File: src/rtl/xsw_switch_core.sv
// N-port crossbar: address-matched routing, per-output round-robin arbiter and
// show-ahead FIFO with registered level flags and a saturating drop counter.
module xsw_switch_core #(
    parameter int N_PORTS    = 8,
    parameter int DATA_W     = 8,
    parameter int ADDR_W     = 8,
    parameter int FIFO_DEPTH = 8,
    parameter int AE_LEVEL   = 1,
    parameter int AF_LEVEL   = 7
) (
    input  logic                        clk,
    input  logic                        reset,
    input  logic [N_PORTS*ADDR_W-1:0]   addr_in,
    input  logic [N_PORTS*DATA_W-1:0]   data_in,
    input  logic [N_PORTS-1:0]          wr_en,
    output logic [N_PORTS-1:0]          data_rcv,
    output logic [N_PORTS*ADDR_W-1:0]   addr_out,
    output logic [N_PORTS*DATA_W-1:0]   data_out,
    output logic [N_PORTS-1:0]          data_rdy,
    input  logic [N_PORTS-1:0]          rd_en,
    input  logic                        port_en,
    input  logic                        port_wr,
    input  logic [N_PORTS-1:0]          port_sel,
    input  logic [ADDR_W-1:0]           port_addr,
    output logic [N_PORTS-1:0]          fifo_empty,
    output logic [N_PORTS-1:0]          fifo_full,
    output logic [N_PORTS-1:0]          fifo_ae,
    output logic [N_PORTS-1:0]          fifo_af,
    output logic [15:0]                 drop_cnt
);
    localparam int SW = (N_PORTS > 1) ? $clog2(N_PORTS) : 1;
    localparam int PW = $clog2(FIFO_DEPTH);
    localparam int CW = PW + 1;

    logic [N_PORTS-1:0][ADDR_W-1:0] paddr_q;
    logic [N_PORTS-1:0][SW-1:0]     rr_q, rr_d;
    logic [N_PORTS-1:0][PW-1:0]     wp_q, rp_q;
    logic [N_PORTS-1:0][CW-1:0]     cnt_q, cnt_d;
    logic [N_PORTS-1:0]             empty_q, full_q, ae_q, af_q;
    logic [15:0]                    drop_q, drop_d;
    logic [16:0]                    drop_sum;
    logic [DATA_W-1:0]              mem_data_q [N_PORTS][FIFO_DEPTH];
    logic [SW-1:0]                  mem_src_q  [N_PORTS][FIFO_DEPTH];

    logic [N_PORTS-1:0]               hit, gnt_vld, push, pop;
    logic [N_PORTS-1:0][SW-1:0]       tgt, gnt_idx;
    logic [N_PORTS-1:0][N_PORTS-1:0]  req;
    logic [4:0]                       miss_n;

    // Descending scan so the lowest-index matching output wins.
    always_comb begin
        hit    = '0;
        tgt    = '0;
        req    = '0;
        miss_n = '0;
        for (int i = 0; i < N_PORTS; i++) begin
            for (int j = N_PORTS - 1; j >= 0; j--) begin
                if (paddr_q[j] == addr_in[i*ADDR_W +: ADDR_W]) begin
                    hit[i] = 1'b1;
                    tgt[i] = SW'(j);
                end
            end
            if (wr_en[i] && hit[i])  req[tgt[i]][i] = 1'b1;
            if (wr_en[i] && !hit[i]) miss_n = miss_n + 5'd1;
        end
    end

    always_comb begin
        gnt_vld = '0;
        gnt_idx = '0;
        rr_d    = rr_q;
        for (int j = 0; j < N_PORTS; j++) begin
            for (int k = 0; k < N_PORTS; k++) begin
                if (!gnt_vld[j] && (cnt_q[j] != CW'(FIFO_DEPTH)) &&
                    req[j][(int'(rr_q[j]) + k) % N_PORTS]) begin
                    gnt_vld[j] = 1'b1;
                    gnt_idx[j] = SW'((int'(rr_q[j]) + k) % N_PORTS);
                end
            end
            if (gnt_vld[j])
                rr_d[j] = (int'(gnt_idx[j]) == N_PORTS - 1) ? '0 : gnt_idx[j] + SW'(1);
        end
    end

    always_comb begin
        data_rcv = '0;
        for (int i = 0; i < N_PORTS; i++)
            data_rcv[i] = wr_en[i] & (~hit[i] | (gnt_vld[tgt[i]] & (gnt_idx[tgt[i]] == SW'(i))));
    end

    always_comb begin
        push = gnt_vld;
        pop  = '0;
        for (int j = 0; j < N_PORTS; j++) begin
            pop[j]   = rd_en[j] & (cnt_q[j] != '0);
            cnt_d[j] = cnt_q[j] + CW'(push[j]) - CW'(pop[j]);
        end
        drop_sum = {1'b0, drop_q} + 17'(miss_n);
        drop_d   = drop_sum[16] ? 16'hFFFF : drop_sum[15:0];
    end

    always_ff @(posedge clk or posedge reset) begin
        if (reset) begin
            for (int j = 0; j < N_PORTS; j++) paddr_q[j] <= ADDR_W'(j);
            rr_q    <= '0;
            wp_q    <= '0;
            rp_q    <= '0;
            cnt_q   <= '0;
            empty_q <= '1;
            full_q  <= '0;
            ae_q    <= '1;
            af_q    <= '0;
            drop_q  <= '0;
        end else begin
            for (int j = 0; j < N_PORTS; j++) begin
                if (port_en && port_wr && port_sel[j]) paddr_q[j] <= port_addr;
                if (push[j]) wp_q[j] <= wp_q[j] + PW'(1);
                if (pop[j])  rp_q[j] <= rp_q[j] + PW'(1);
                empty_q[j] <= (cnt_d[j] == '0);
                full_q[j]  <= (cnt_d[j] == CW'(FIFO_DEPTH));
                ae_q[j]    <= (cnt_d[j] <= CW'(AE_LEVEL));
                af_q[j]    <= (cnt_d[j] >= CW'(AF_LEVEL));
            end
            rr_q   <= rr_d;
            cnt_q  <= cnt_d;
            drop_q <= drop_d;
        end
    end

    // Storage needs no reset: reads are gated by the count.
    always_ff @(posedge clk) begin
        for (int j = 0; j < N_PORTS; j++) begin
            if (push[j]) begin
                mem_data_q[j][wp_q[j]] <= data_in[gnt_idx[j]*DATA_W +: DATA_W];
                mem_src_q[j][wp_q[j]]  <= gnt_idx[j];
            end
        end
    end

    always_comb begin
        data_out = '0;
        addr_out = '0;
        data_rdy = '0;
        for (int j = 0; j < N_PORTS; j++) begin
            data_rdy[j] = (cnt_q[j] != '0);
            if (data_rdy[j]) begin
                data_out[j*DATA_W +: DATA_W] = mem_data_q[j][rp_q[j]];
                addr_out[j*ADDR_W +: ADDR_W] = ADDR_W'(mem_src_q[j][rp_q[j]]);
            end
        end
    end

    assign fifo_empty = empty_q;
    assign fifo_full  = full_q;
    assign fifo_ae    = ae_q;
    assign fifo_af    = af_q;
    assign drop_cnt   = drop_q;

endmodule

File: config.mk
export PLATFORM = ihp-sg13g2
export DESIGN_NAME = xsw_switch_core
export DESIGN_NICKNAME = d
export VERILOG_FILES = /design/src/rtl/xsw_switch_core.sv
export SDC_FILE = /design/constraint.sdc
export NUM_CORES = 2
export LEC_CHECK = 0
export BUFFER_PORTS_ARGS = -buffer_cell sg13g2_buf_4
export CAP_MARGIN = 20
export CORE_MARGIN = 17
export CORE_UTILIZATION = 60
export DETAILED_ROUTE_END_ITERATION = 8
export GPL_TIMING_DRIVEN = 0
export HOLD_SLACK_MARGIN = 0.12
export PLACE_DENSITY = 0.8
export SKIP_LAST_GASP = 1
export SLEW_MARGIN = 15
export SYNTH_ARGS = -nofsm -noshare
export SYNTH_HDL_FRONTEND = slang
export SYNTH_SLANG_ARGS = --single-unit
File: constraint.sdc
create_clock -name clk -period 11.2 [get_ports clk]
set_input_delay 2.8 -clock clk [delete_from_list [all_inputs] [get_ports clk]]
set_output_delay 2.8 -clock clk [all_outputs]
set_load 0.005 [all_outputs]
File: ihp-sg13g2_excerpts/config.mk
# From ihp-sg13g2/config.mk (excerpt)
# A value set with ?= is a default, which the design's own settings replace.
export DONT_USE_CELLS += \
sg13g2_lgcp_1 \
sg13g2_sighold \
sg13g2_slgcp_1 \
sg13g2_dfrbp_2
export MIN_ROUTING_LAYER    ?= Metal2
export MAX_ROUTING_LAYER    ?= Metal5
File: ihp-sg13g2_excerpts/tech.lef
# From ihp-sg13g2/lef/sg13g2_tech.lef (excerpt)
LAYER Metal2
  TYPE ROUTING ;
  DIRECTION VERTICAL ;
  PITCH 0.48 ;
  WIDTH 0.20 ;
END Metal2
LAYER Metal3
  TYPE ROUTING ;
  DIRECTION HORIZONTAL ;
  PITCH 0.42 ;
  WIDTH 0.20 ;
END Metal3
LAYER Metal4
  TYPE ROUTING ;
  DIRECTION VERTICAL ;
  PITCH 0.48 ;
  WIDTH 0.20 ;
END Metal4
LAYER Metal5
  TYPE ROUTING ;
  DIRECTION HORIZONTAL ;
  PITCH 0.42 ;
  WIDTH 0.20 ;
END Metal5
# From ihp-sg13g2/lef/sg13g2_stdcell.lef (excerpt)
SITE CoreSite
  CLASS CORE ;
  SIZE 0.48 BY 3.78 ;
END CoreSite
File: ihp-sg13g2_excerpts/setRC.tcl
# From ihp-sg13g2/setRC.tcl (excerpt)
# Resistance in kohm and capacitance in pF, per um of wire. Final timing uses extracted values instead.
set_layer_rc -layer Metal2 -resistance 2.53519E-03 -capacitance 1.69121E-04
set_layer_rc -layer Metal3 -resistance 1.54329E-03 -capacitance 1.82832E-04
set_layer_rc -layer Metal4 -resistance 6.31424E-04 -capacitance 1.66454E-04
set_layer_rc -layer Metal5 -resistance 6.84051E-04 -capacitance 8.57431E-05
set_wire_rc -signal -resistance 2.07259E-03 -capacitance 1.73072E-04
set_wire_rc -clock -resistance 2.48603E-03 -capacitance 1.44812E-04
File: ihp-sg13g2_excerpts/cells.lib
/* Parts of the Liberty data used for synthesis and timing (excerpt, values as in the source). It
   holds, for a selection of cell families, the type with the most total area after synthesis. It
   also covers part of the worst setup path after layout. Some of that path's arcs have their delay
   table, in full. Of an arc's conditions, only those that set its delay on the path are kept.
   Everything else is left out. */
/* ihp-sg13g2/lib/sg13g2_stdcell_typ_1p20V_25C.lib */
library (sg13g2_stdcell_typ_1p20V_25C) {
  delay_model : table_lookup;
  capacitive_load_unit (1,pf);
  leakage_power_unit : "1pW";
  time_unit : "1ns";
  voltage_unit : "1V";
  nom_temperature : 25;
  nom_voltage : 1.2;
  operating_conditions (sg13g2_stdcell_typ_1p20V_25C) {
    process : 1;
    temperature : 25;
    voltage : 1.2;
  }
  lu_table_template (TIMING_DELAY_7x7ds1) {
    variable_1 : input_net_transition;
    variable_2 : total_output_net_capacitance;
  }
  cell (sg13g2_and3_2) {
    area : 12.7008;
    pin (X) {
      direction : "output";
      function : "(A*B*C)";
      timing () {
        related_pin : "C";
        timing_sense : positive_unate;
        timing_type : combinational;
        cell_rise (TIMING_DELAY_7x7ds1) {
          index_1 ("0.0186, 0.0966, 0.174, 0.3294, 0.6408, 1.263, 2.5074");
          index_2 ("0.001, 0.0468, 0.078, 0.1296, 0.216, 0.36, 0.6");
          values ( \
            "0.125011, 0.213921, 0.259106, 0.331764, 0.452431, 0.652379, 0.985949", \
            "0.155033, 0.24422, 0.289768, 0.362592, 0.483089, 0.683346, 1.01735", \
            "0.177916, 0.268346, 0.313975, 0.386821, 0.507461, 0.707623, 1.04194", \
            "0.214039, 0.307874, 0.353932, 0.426961, 0.547623, 0.747927, 1.08125", \
            "0.269278, 0.368721, 0.416187, 0.488563, 0.609242, 0.809538, 1.14272", \
            "0.345158, 0.458917, 0.507058, 0.581662, 0.701029, 0.901316, 1.23455", \
            "0.446099, 0.582405, 0.6359, 0.712721, 0.834024, 1.0353, 1.36764" \
          );
        }
      }
    }
    pin (A) {
      direction : "input";
      capacitance : 0.00255446;
    }
    pin (B) {
      direction : "input";
      capacitance : 0.00252396;
    }
    pin (C) {
      direction : "input";
      capacitance : 0.00252784;
    }
  }
  cell (sg13g2_buf_8) {
    area : 23.5872;
    cell_leakage_power : 692.69;
    pin (X) {
      direction : "output";
      function : "A";
    }
    pin (A) {
      direction : "input";
      capacitance : 0.00856578;
    }
  }
  cell (sg13g2_dfrbpq_1) {
    area : 48.9888;
    cell_leakage_power : 510.516;
    pin (Q) {
      direction : "output";
      function : "IQ";
    }
    pin (CLK) {
      direction : "input";
      capacitance : 0.00276968;
    }
    pin (D) {
      direction : "input";
      capacitance : 0.00141962;
    }
    pin (RESET_B) {
      direction : "input";
      capacitance : 0.00508666;
    }
    ff (IQ,IQN) {
      clear : "RESET_B'";
      clocked_on : "CLK";
      next_state : "D";
    }
  }
  cell (sg13g2_mux4_1) {
    area : 38.1024;
    cell_leakage_power : 464.975;
    pin (X) {
      direction : "output";
      function : "(A0*(!S0*!S1))+(A1*(S0*!S1))+(A2*(!S0*S1))+(A3*(S0*S1))";
    }
    pin (A0) {
      direction : "input";
      capacitance : 0.0027824;
    }
    pin (A1) {
      direction : "input";
      capacitance : 0.00275974;
    }
    pin (A2) {
      direction : "input";
      capacitance : 0.00278105;
    }
    pin (A3) {
      direction : "input";
      capacitance : 0.00284281;
    }
    pin (S0) {
      direction : "input";
      capacitance : 0.00824878;
    }
    pin (S1) {
      direction : "input";
      capacitance : 0.00501805;
    }
  }
  cell (sg13g2_xor2_1) {
    area : 14.5152;
    cell_leakage_power : 184.817;
    pin (X) {
      direction : "output";
      function : "(A^B)";
      timing () {
        related_pin : "B";
        timing_sense : positive_unate;
        timing_type : combinational;
        when : "!A";
        cell_fall (TIMING_DELAY_7x7ds1) {
          index_1 ("0.0186, 0.0966, 0.174, 0.3294, 0.6408, 1.263, 2.5074");
          index_2 ("0.001, 0.0234, 0.039, 0.0648, 0.108, 0.18, 0.3");
          values ( \
            "0.0809645, 0.141876, 0.177067, 0.234528, 0.330408, 0.490294, 0.756544", \
            "0.112178, 0.174534, 0.210026, 0.267472, 0.363279, 0.522967, 0.78912", \
            "0.133433, 0.197358, 0.233275, 0.290774, 0.386687, 0.546587, 0.812502", \
            "0.163567, 0.230612, 0.266597, 0.324382, 0.420676, 0.5805, 0.846538", \
            "0.203263, 0.277128, 0.313833, 0.37142, 0.467291, 0.6271, 0.893498", \
            "0.253888, 0.337879, 0.376417, 0.43392, 0.530161, 0.689753, 0.955462", \
            "0.313236, 0.417072, 0.460775, 0.52154, 0.618794, 0.779204, 1.04564" \
          );
        }
      }
    }
    pin (A) {
      direction : "input";
      capacitance : 0.00574527;
    }
    pin (B) {
      direction : "input";
      capacitance : 0.00513561;
    }
  }
}
## Yosys cells after proc, flatten, opt, wreduce, memory -nomap -nowiden

Memories as Yosys holds them, arrays and structs flattened.
Index checks and enable logic that the tools add are counted.

| storage, ports and cells | value |
|---|---|
| register bits after elaboration | 216 |
| memory bits (writable) | 704 |
| bits of input ports | 164 |
| output and inout bits | 192 |
| word-level logic and storage cells | 1424 |
| memories kept | 2 |

Memories:

| name | words | width | rd ports | clocked after memory_dff | wr ports | RTL line | RTL |
|---|---|---|---|---|---|---|---|
| mem_data_q | 8 | 64 | 8 | 0 | 8 | 42 | `logic [DATA_W-1:0] mem_data_q [N_PORTS][FIFO_DEPTH];` |
| mem_src_q | 8 | 24 | 8 | 0 | 8 | 43 | `logic [SW-1:0] mem_src_q [N_PORTS][FIFO_DEPTH];` |

| operators by class | value |
|---|---|
| add/subtract/negate cells | 104 |
| order comparisons | 120 |
| equality and inequality tests | 95 |
| shift operators | 8 |
| muxes and demuxes | 633 |
| bitwise operators | 119 |
| reductions and logical operators | 298 |

Operators by type and width:

| operator | count |
|---|---|
| $mux W64 | 16 |
| $mux W3 | 177 |
| $eq A8 B8 Y1 | 64 |
| $shiftx A64 B7 Y8 | 8 |
| $or A64 B64 Y64 | 7 |
| $demux W8 S3 | 16 |
| $lt A4 B5 Y1 const B | 56 |
| $mux W1 | 266 |
| $mux W8 | 33 |
| $bmux W1 S3 | 72 |
| $bmux W8 S3 | 8 |
| $mux W24 | 8 |
| $reduce_or A3 Y1 | 56 |
| $logic_and A1 B1 Y1 | 161 |
| $bmux W3 S3 | 16 |
| $add A3 B1 Y3 const B | 32 |
| $add A3 B3 Y3 const B | 32 |
| $demux W3 S3 | 8 |
| $ge A4 B4 Y1 const B | 16 |
| $logic_not A1 Y1 | 64 |
| $lt A3 B4 Y1 const B | 16 |
| $not A3 Y4 | 16 |
| $and A1 B1 Y1 const A | 56 |
| $add A3 B2 Y3 const B | 16 |
| 25 further kinds | 157 |

## Depth between registers and ports, before layout

| depth | value |
|---|---|
| depth after elaboration | 66 |
| gate-level depth with buffers | 30 |
| mapped depth without buffers | 16 |

## Worst setup path after synthesis

No wires, ideal clock.

| path | value |
|---|---|
| path type | input to output |
| start | input addr_in[16] |
| end | output data_rcv[6] |
| arrival time | 5.519 ns |
| data required time | 8.400 ns |
| path slack | 2.881 ns |
| cell stages on the path | 29 |
| path buffers | 13 |
| cells stage by stage | buf_8 > xor2_1 > nor4_2 > buf_4 > and2_1 > buf_2 > or2_2 > buf_8 > nor4_1 > buf_4 > a22oi_1 > buf_4 > mux4_1 > buf_8 > and2_2 > nor2b_2 > buf_4 > and3_2 > buf_8 > buf_16 > or3_2 > buf_8 > nand3_1 > buf_4 > nand2_2 > buf_8 > a221oi_1 > nor4_1 > or3_1 |

| on the way | value |
|---|---|
| longest elaborated chain between the ends | 63 |
| elaborated cells on any way between the ends | 538 |
| those cells by class | 2 x order compare; 9 x eq/ne; 340 x mux; 9 x bitwise; 178 x reduce/logical |

RTL lines:

| what | RTL line | RTL |
|---|---|---|
| start: declaration | 13 | `input logic [N_PORTS*ADDR_W-1:0] addr_in,` |
| $eq A8 B8 Y1 | 58 | `if (paddr_q[j] == addr_in[i*ADDR_W +: ADDR_W]) begin` |
| $mux W3 (8 in a row) | 58 |  |
| $lt A3 B4 Y1 (not written as such) / $ge A3 B1 Y1 (equally long branches) | 63 | `if (wr_en[i] && hit[i]) req[tgt[i]][i] = 1'b1;` |
| $logic_and A1 B1 Y1 (not written as such) | 63 |  |
| $mux W3 (not written as such) | 63 |  |
| $demux W8 S3 | 63 |  |
| $or A64 B64 Y64 (no source line) | - |  |
| $mux W64 * | 63 |  |
| [39 not listed] | - |  |
| $logic_and A1 B1 Y1 (2 in a row) | 74 | `if (!gnt_vld[j] && (cnt_q[j] != CW'(FIFO_DEPTH)) &&` |
| $mux W3 | 74 |  |
| $bmux W3 S3 | 88 | `data_rcv[i] = wr_en[i] & (~hit[i] \| (gnt_vld[tgt[i]] & (gnt_idx[tgt[i]] == SW'(i))));` |
| $mux W3 (not written as such) | 88 |  |
| $eq A3 B3 Y1 | 88 |  |
| $and A1 B1 Y1 * | 88 |  |
| $or A1 B1 Y1 * | 88 |  |
| $and A1 B1 Y1 * | 88 |  |
| end: declaration | 16 | `output logic [N_PORTS-1:0] data_rcv,` |

Mark *: on every way between the ends. The rest lies on a longest branch, timed or not. The select of a mux whose other input is x is not followed.

## Worst setup path in the final report

| path | value |
|---|---|
| start | input addr_in[0] |
| end | output data_rcv[4] |

| on the way | value |
|---|---|
| longest elaborated chain between the ends | 66 |
| elaborated cells on any way between the ends | 541 |
| those cells by class | 2 x order compare; 9 x eq/ne; 342 x mux; 10 x bitwise; 178 x reduce/logical |

RTL lines:

| what | RTL line |
|---|---|
| $eq A8 B8 Y1 | 58 |
| $mux W3 (8 in a row) | 58 |
| $lt A3 B4 Y1 (not written as such) / $ge A3 B1 Y1 (equally long branches) | 63 |
| $logic_and A1 B1 Y1 (not written as such) | 63 |
| $mux W1 (not written as such) | 63 |
| $demux W8 S3 | 63 |
| $mux W64 * | 63 |
| $or A64 B64 Y64 (no source line) | - |
| [42 not listed] | - |
| $logic_and A1 B1 Y1 (2 in a row) | 74 |
| $mux W3 | 74 |
| $bmux W3 S3 | 88 |
| $mux W3 (not written as such) | 88 |
| $eq A3 B3 Y1 | 88 |
| $and A1 B1 Y1 * | 88 |
| $or A1 B1 Y1 * | 88 |
| $and A1 B1 Y1 * | 88 |

Marks and branches as above.

## Use of the excerpt's cells after synthesis

Instances and area:

| cell type | count | area (µm²) |
|---|---|---|
| dfrbpq_1 | 920 | 45069.7 |
| mux4_1 | 331 | 12611.9 |
| xor2_1 | 381 | 5530.3 |
| buf_8 | 194 | 4575.9 |
| and3_2 | 5 | 63.5 |
| other types (42) | 5348 | 58085.5 |
| all cells | 7179 | 125936.8 |

## Worst setup path after layout, arc by arc

With extracted wires. A load is pins plus wire; the timer also models wire resistance, so a delay can differ from the table's value at that load.

| launch | value |
|---|---|
| path type | input to output |
| input arrival | 2.8000 ns |

Arc by arc:

| cell type | pins | edge in and out | wire delay to the input (ns) | input transition (ns) | fanout | load (pF) | arc delay (ns) | output arrival (ns) |
|---|---|---|---|---|---|---|---|---|
| buf_8 | A->X | fall->fall | 0.0002 | 0.0004 | 8 | 0.0889 | 0.0829 | 2.8831 |
| xor2_1 | B->X | fall->fall | 0.0035 | 0.0484 | 2 | 0.0096 | 0.1166 | 3.0032 |
| and4_1 | B->X | fall->fall | 0.0001 | 0.1126 | 1 | 0.0057 | 0.1240 | 3.1272 |
| buf_4 | A->X | fall->fall | 0.0001 | 0.0319 | 3 | 0.0122 | 0.0766 | 3.2039 |
| a22oi_1 | B1->Y | fall->rise | 0.0001 | 0.0245 | 1 | 0.0098 | 0.1111 | 3.3151 |
| buf_8 | A->X | rise->rise | 0.0001 | 0.1168 | 2 | 0.0212 | 0.1081 | 3.4233 |
| buf_1 | A->X | rise->rise | 0.0006 | 0.0283 | 8 | 0.0581 | 0.2150 | 3.6388 |
| and3_2 | C->X | rise->rise | 0.0022 | 0.2408 | 1 | 0.0150 | 0.2214 | 3.8624 |
| buf_8 | A->X | rise->rise | 0.0002 | 0.0576 | 2 | 0.0131 | 0.0796 | 3.9421 |
| buf_8 | A->X | rise->rise | 0.0001 | 0.0219 | 3 | 0.0455 | 0.0745 | 4.0167 |
| buf_1 | A->X | rise->rise | 0.0006 | 0.0347 | 8 | 0.0640 | 0.2349 | 4.2522 |
| and2_1 | A->X | rise->rise | 0.0007 | 0.2646 | 1 | 0.0035 | 0.1452 | 4.3981 |
| [8 not listed] | - | - | - | - | - | - | - | - |
| a221oi_1 | A2->Y | fall->rise | 0.0001 | 0.0694 | 1 | 0.0045 | 0.1699 | 5.5239 |
| and3_1 | A->X | rise->rise | 0.0001 | 0.1249 | 1 | 0.0125 | 0.1694 | 5.6933 |
| buf_8 | A->X | rise->rise | 0.0002 | 0.0682 | 2 | 0.0204 | 0.0875 | 5.7810 |
| buf_1 | A->X | rise->rise | 0.0003 | 0.0256 | 8 | 0.0757 | 0.2633 | 6.0447 |
| buf_8 | A->X | rise->rise | 0.0008 | 0.3112 | 3 | 0.0400 | 0.1662 | 6.2117 |
| buf_1 | A->X | rise->rise | 0.0002 | 0.0447 | 8 | 0.0711 | 0.2588 | 6.4706 |
| buf_2 | A->X | rise->rise | 0.0015 | 0.2928 | 3 | 0.0627 | 0.2406 | 6.7127 |
| buf_1 | A->X | rise->rise | 0.0002 | 0.1353 | 8 | 0.0850 | 0.3275 | 7.0403 |
| o21ai_1 | A2->Y | rise->fall | 0.0019 | 0.3478 | 1 | 0.0043 | 0.1145 | 7.1567 |
| nand4_1 | B->Y | fall->rise | 0.0000 | 0.0743 | 1 | 0.0181 | 0.1080 | 7.2647 |
| nand3_1 | C->Y | rise->fall | 0.0005 | 0.1022 | 1 | 0.0222 | 0.2178 | 7.4830 |
| buf_4 | A->X | fall->fall | 0.0012 | 0.2034 | 1 | 0.0075 | 0.1359 | 7.6202 |

| end of the path | value |
|---|---|
| arrival time | 7.6202 ns |
| data required time | 8.4000 ns |
| path slack | 0.7798 ns |

==> impl_metrics.tcl <==
set metrics [dict create \
    grt_pass1_wl_um 495000 \
    pwr_density_cell_nw_per_um2 157 \
    drv_slew 0 \
    via_per_inst 7.15 \
    dieArea_um2 242000 \
    end_kind "output pin" \
    required_ns 8.40 \
    grt.total_usage_pct 17.8 \
    yosysWarnings 1 \
    die_y_um 492 \
    port_buffers 163 \
    clk_path_buf_depth 4 \
    clock_sinks 920 \
    fp.dieW_um 492 \
    ys_ff_latch 920 \
    layout.nets 8848 \
    num_rows 120 \
    drtAntennaViolNets 0 \
    cts_tree "done" \
    fmax_mhz 96.0 \
    totalWireLength_um 345000 \
    detailed_place_hpwl_um 272000 \
    violations "max-fanout violations" \
    path_clk_slew_ns 0.02 \
    post-route-util_pct 69.8 \
    firstDrtPassIters 5 \
    synth_top_area_cell "dfrbpq_1" \
    first_iter_violations 6098 \
    io_pins 356 \
    setup_tns_ns 0 \
    rsz0062_at_grt "no" \
    status "complete, but fails checks" \
    dr_total_vias 62100 \
    syn_area_um2 126000 \
    synth_most_common_cell "dfrbpq_1" \
    ctsResizeCount 0 \
    crit_path_max_fanout 8 \
    dpl_cell_area_um2 137000 \
    cts_htree_levels 5 \
    grt_max_degree 17 \
    hold_viol 0 \
    peakVddDrop_mv 4.04 \
    cts_made_buffers 164 \
    ys_seq_area_share_pct 35.8 \
    coreArea_um2 207000 \
    syn_inst 7179 \
    drc_errors 0 \
    max-cap-violations 0 \
    tap_cells 0 \
    slowest_stage "buf_1" \
    cpMostUsedCell "buf_8" \
    setup_viol 0 \
    yosys_most_used_dff "dfrbpq_1" \
    start_util_pct 60.7 \
    path_class "in2out" \
    worst_ep_arrival_time_ns 7.62 \
    finish.instance_area_um2 145000 \
    avgSynthCellArea_um2 17.5 \
    synthTopCellsByArea "dfrbpq_1 (36%), mux4_1 (10%), mux2_1 (9.4%)" \
    routabilityCongestion 0.606 \
    synth_cell_types 47 \
    tightest_slew_ns 0.669 \
    wl_per_cell_um 39.7 \
    root_buffer "buf_16" \
    leakage_nw 5080 \
    clk_latency_ns 0.43 \
    yosysTopAreaCellShare_pct 35.8 \
    finClkSkew_ns 0.0366 \
    min_period_ns 10.42 \
    slowest_delay_ns 0.33 \
    grt_pass1_vias 60600 \
    dr_wl_metal4_um 42200 \
    hold_class "reg2reg" \
    wirelength_metal2_um 150000 \
    crit_family "buffers and inverters" \
    dr_wl_metal3_um 147000 \
    worst-path-buf-inv 17 \
    postCtsSetupRepairBufs 0 \
    cp-start-kind "input pin" \
    drive_gt1_share_pct 13.2 \
    drv_fanout 1 \
    yosys-top-cells-count "dfrbpq_1 (920), mux2_1 (655), nand2_1 (586), buf_1 (550), o21ai_1 (392)" \
    syn2layout_area_growth_pct 15.0 \
    hold_buffers 0 \
    slew_headroom_pct 73.3 \
    finalCritPeriodShare_pct 93.0 \
    gr-total-overflow 0 \
    antenna_found_initial 2 \
]
kinds of logic after synthesis:
| kind of cell | Yosys count | share of synthesized area (%) |
|---|---|---|
| flip-flops | 920 | 35.8 |
| XOR/XNOR | 606 | 6.98 |
| multiplexers | 995 | 19.6 |
| AND/OR/NAND/NOR | 2231 | 16.7 |
| other | 2 | 0.0115 |
| buffers and inverters | 1385 | 12.3 |
| AO/OA/AOI/OAI | 1040 | 8.64 |
through the flow:
step | total power, mW | std cells | setup slack (ns) | hold WS, ns
floorplan | 15.3 | 7921 | 2.88 | 0.262
global placement | 18.2 | 8084 | 1.96 | 0.271
detailed placement | 19.0 | 8518 | 0.856 | 0.275
CTS | 22.5 | 8695 | 0.837 | 0.282
global route | 23.6 | 8695 | 0.678 | 0.295
finish | 22.7 | 8696 | 0.780 | 0.284
registers in the layout, indices dropped and copies added, names as in the netlist:
name	flops
mem_data_q	512
mem_src_q	192
paddr_q	64
cnt_q	32
rp_q	24
rr_q	24
wp_q	24
drop_cnt	16
fifo_ae	8
fifo_af	8
fifo_empty	8
fifo_full	8
worst register-to-register path, delay by kind of cell, from the launching register on:
family	cells	stage delay [ns]
compound gates	5	0.99
xor+xnor	1	0.14
buf+inv	18	2.88
flops	1	0.22
mux	1	0.22
simple gates	8	1.11
per-layer routing:
layer	track usage (%)	vias to the layer above	share of wire (%)
Metal5	0.701	-	1.6
Metal3	27.6	4386	43
Metal2	40.2	29100	44
Metal4	4.04	375	12
Metal1	-	28300	-
worst paths after layout:
check / from / cells after the start / end / slack [ns]
min in group asynchronous: reset / 4 / paddr_q[38]$_DFFE_PP0P_ / 3.21
max reg2reg: paddr_q[2]$_DFFE_PP0P_ / 33 / mem_data_q[1][138]$_DFFE_PP_ / 5.52
min: mem_src_q[1][80]$_DFFE_PP_ / 2 / mem_src_q[1][80]$_DFFE_PP_ / 0.28
max: addr_in[0] / 32 / data_rcv[4] / 0.78
max in group asynchronous: reset / 8 / drop_cnt[8]$_DFF_PP0_ / 6.90
min reg2reg: mem_src_q[1][80]$_DFFE_PP_ / 2 / mem_src_q[1][80]$_DFFE_PP_ / 0.28
cells in the final DEF (no fill, tap or decap), drive strengths merged:
cell type  instances
nor2             296
and3              59
and4              55
nor2b             68
or3               30
xor2             381
nand3b            25
inv              168
mux2             664
tiehi            704
buf             1991
antennanp          1
a21oi            292
xnor2            225
tielo             40
nor3             135
and2             171
nand4            168
nand3            145
nor4             181
o21ai            392
a221oi           161
a21o              81
or2               68
dfrbpq           920
mux4             331
nand2b           217
or4               18
nand2            595
a22oi            114
area by class of cell:
type	instances	area (µm²)
Fill cell	9205	62600
Clock buffer	177	8030
Tie cell	744	5400
Sequential cell	920	45100
Timing Repair Buffer	597	5520
Antenna cell	1	5.44
Multi-Input combinational cell	4872	65400
Buffer	1217	14500
Inverter	168	922
where the power goes:
part / total [mW] / internal (mW) / switching, mW
combinational: 12.2 / 5.93 / 6.28
sequential: 7.13 / 6.63 / 0.498
clock: 3.40 / 2.30 / 1.10
No activity file was read; power rests on OpenSTA's default activity.
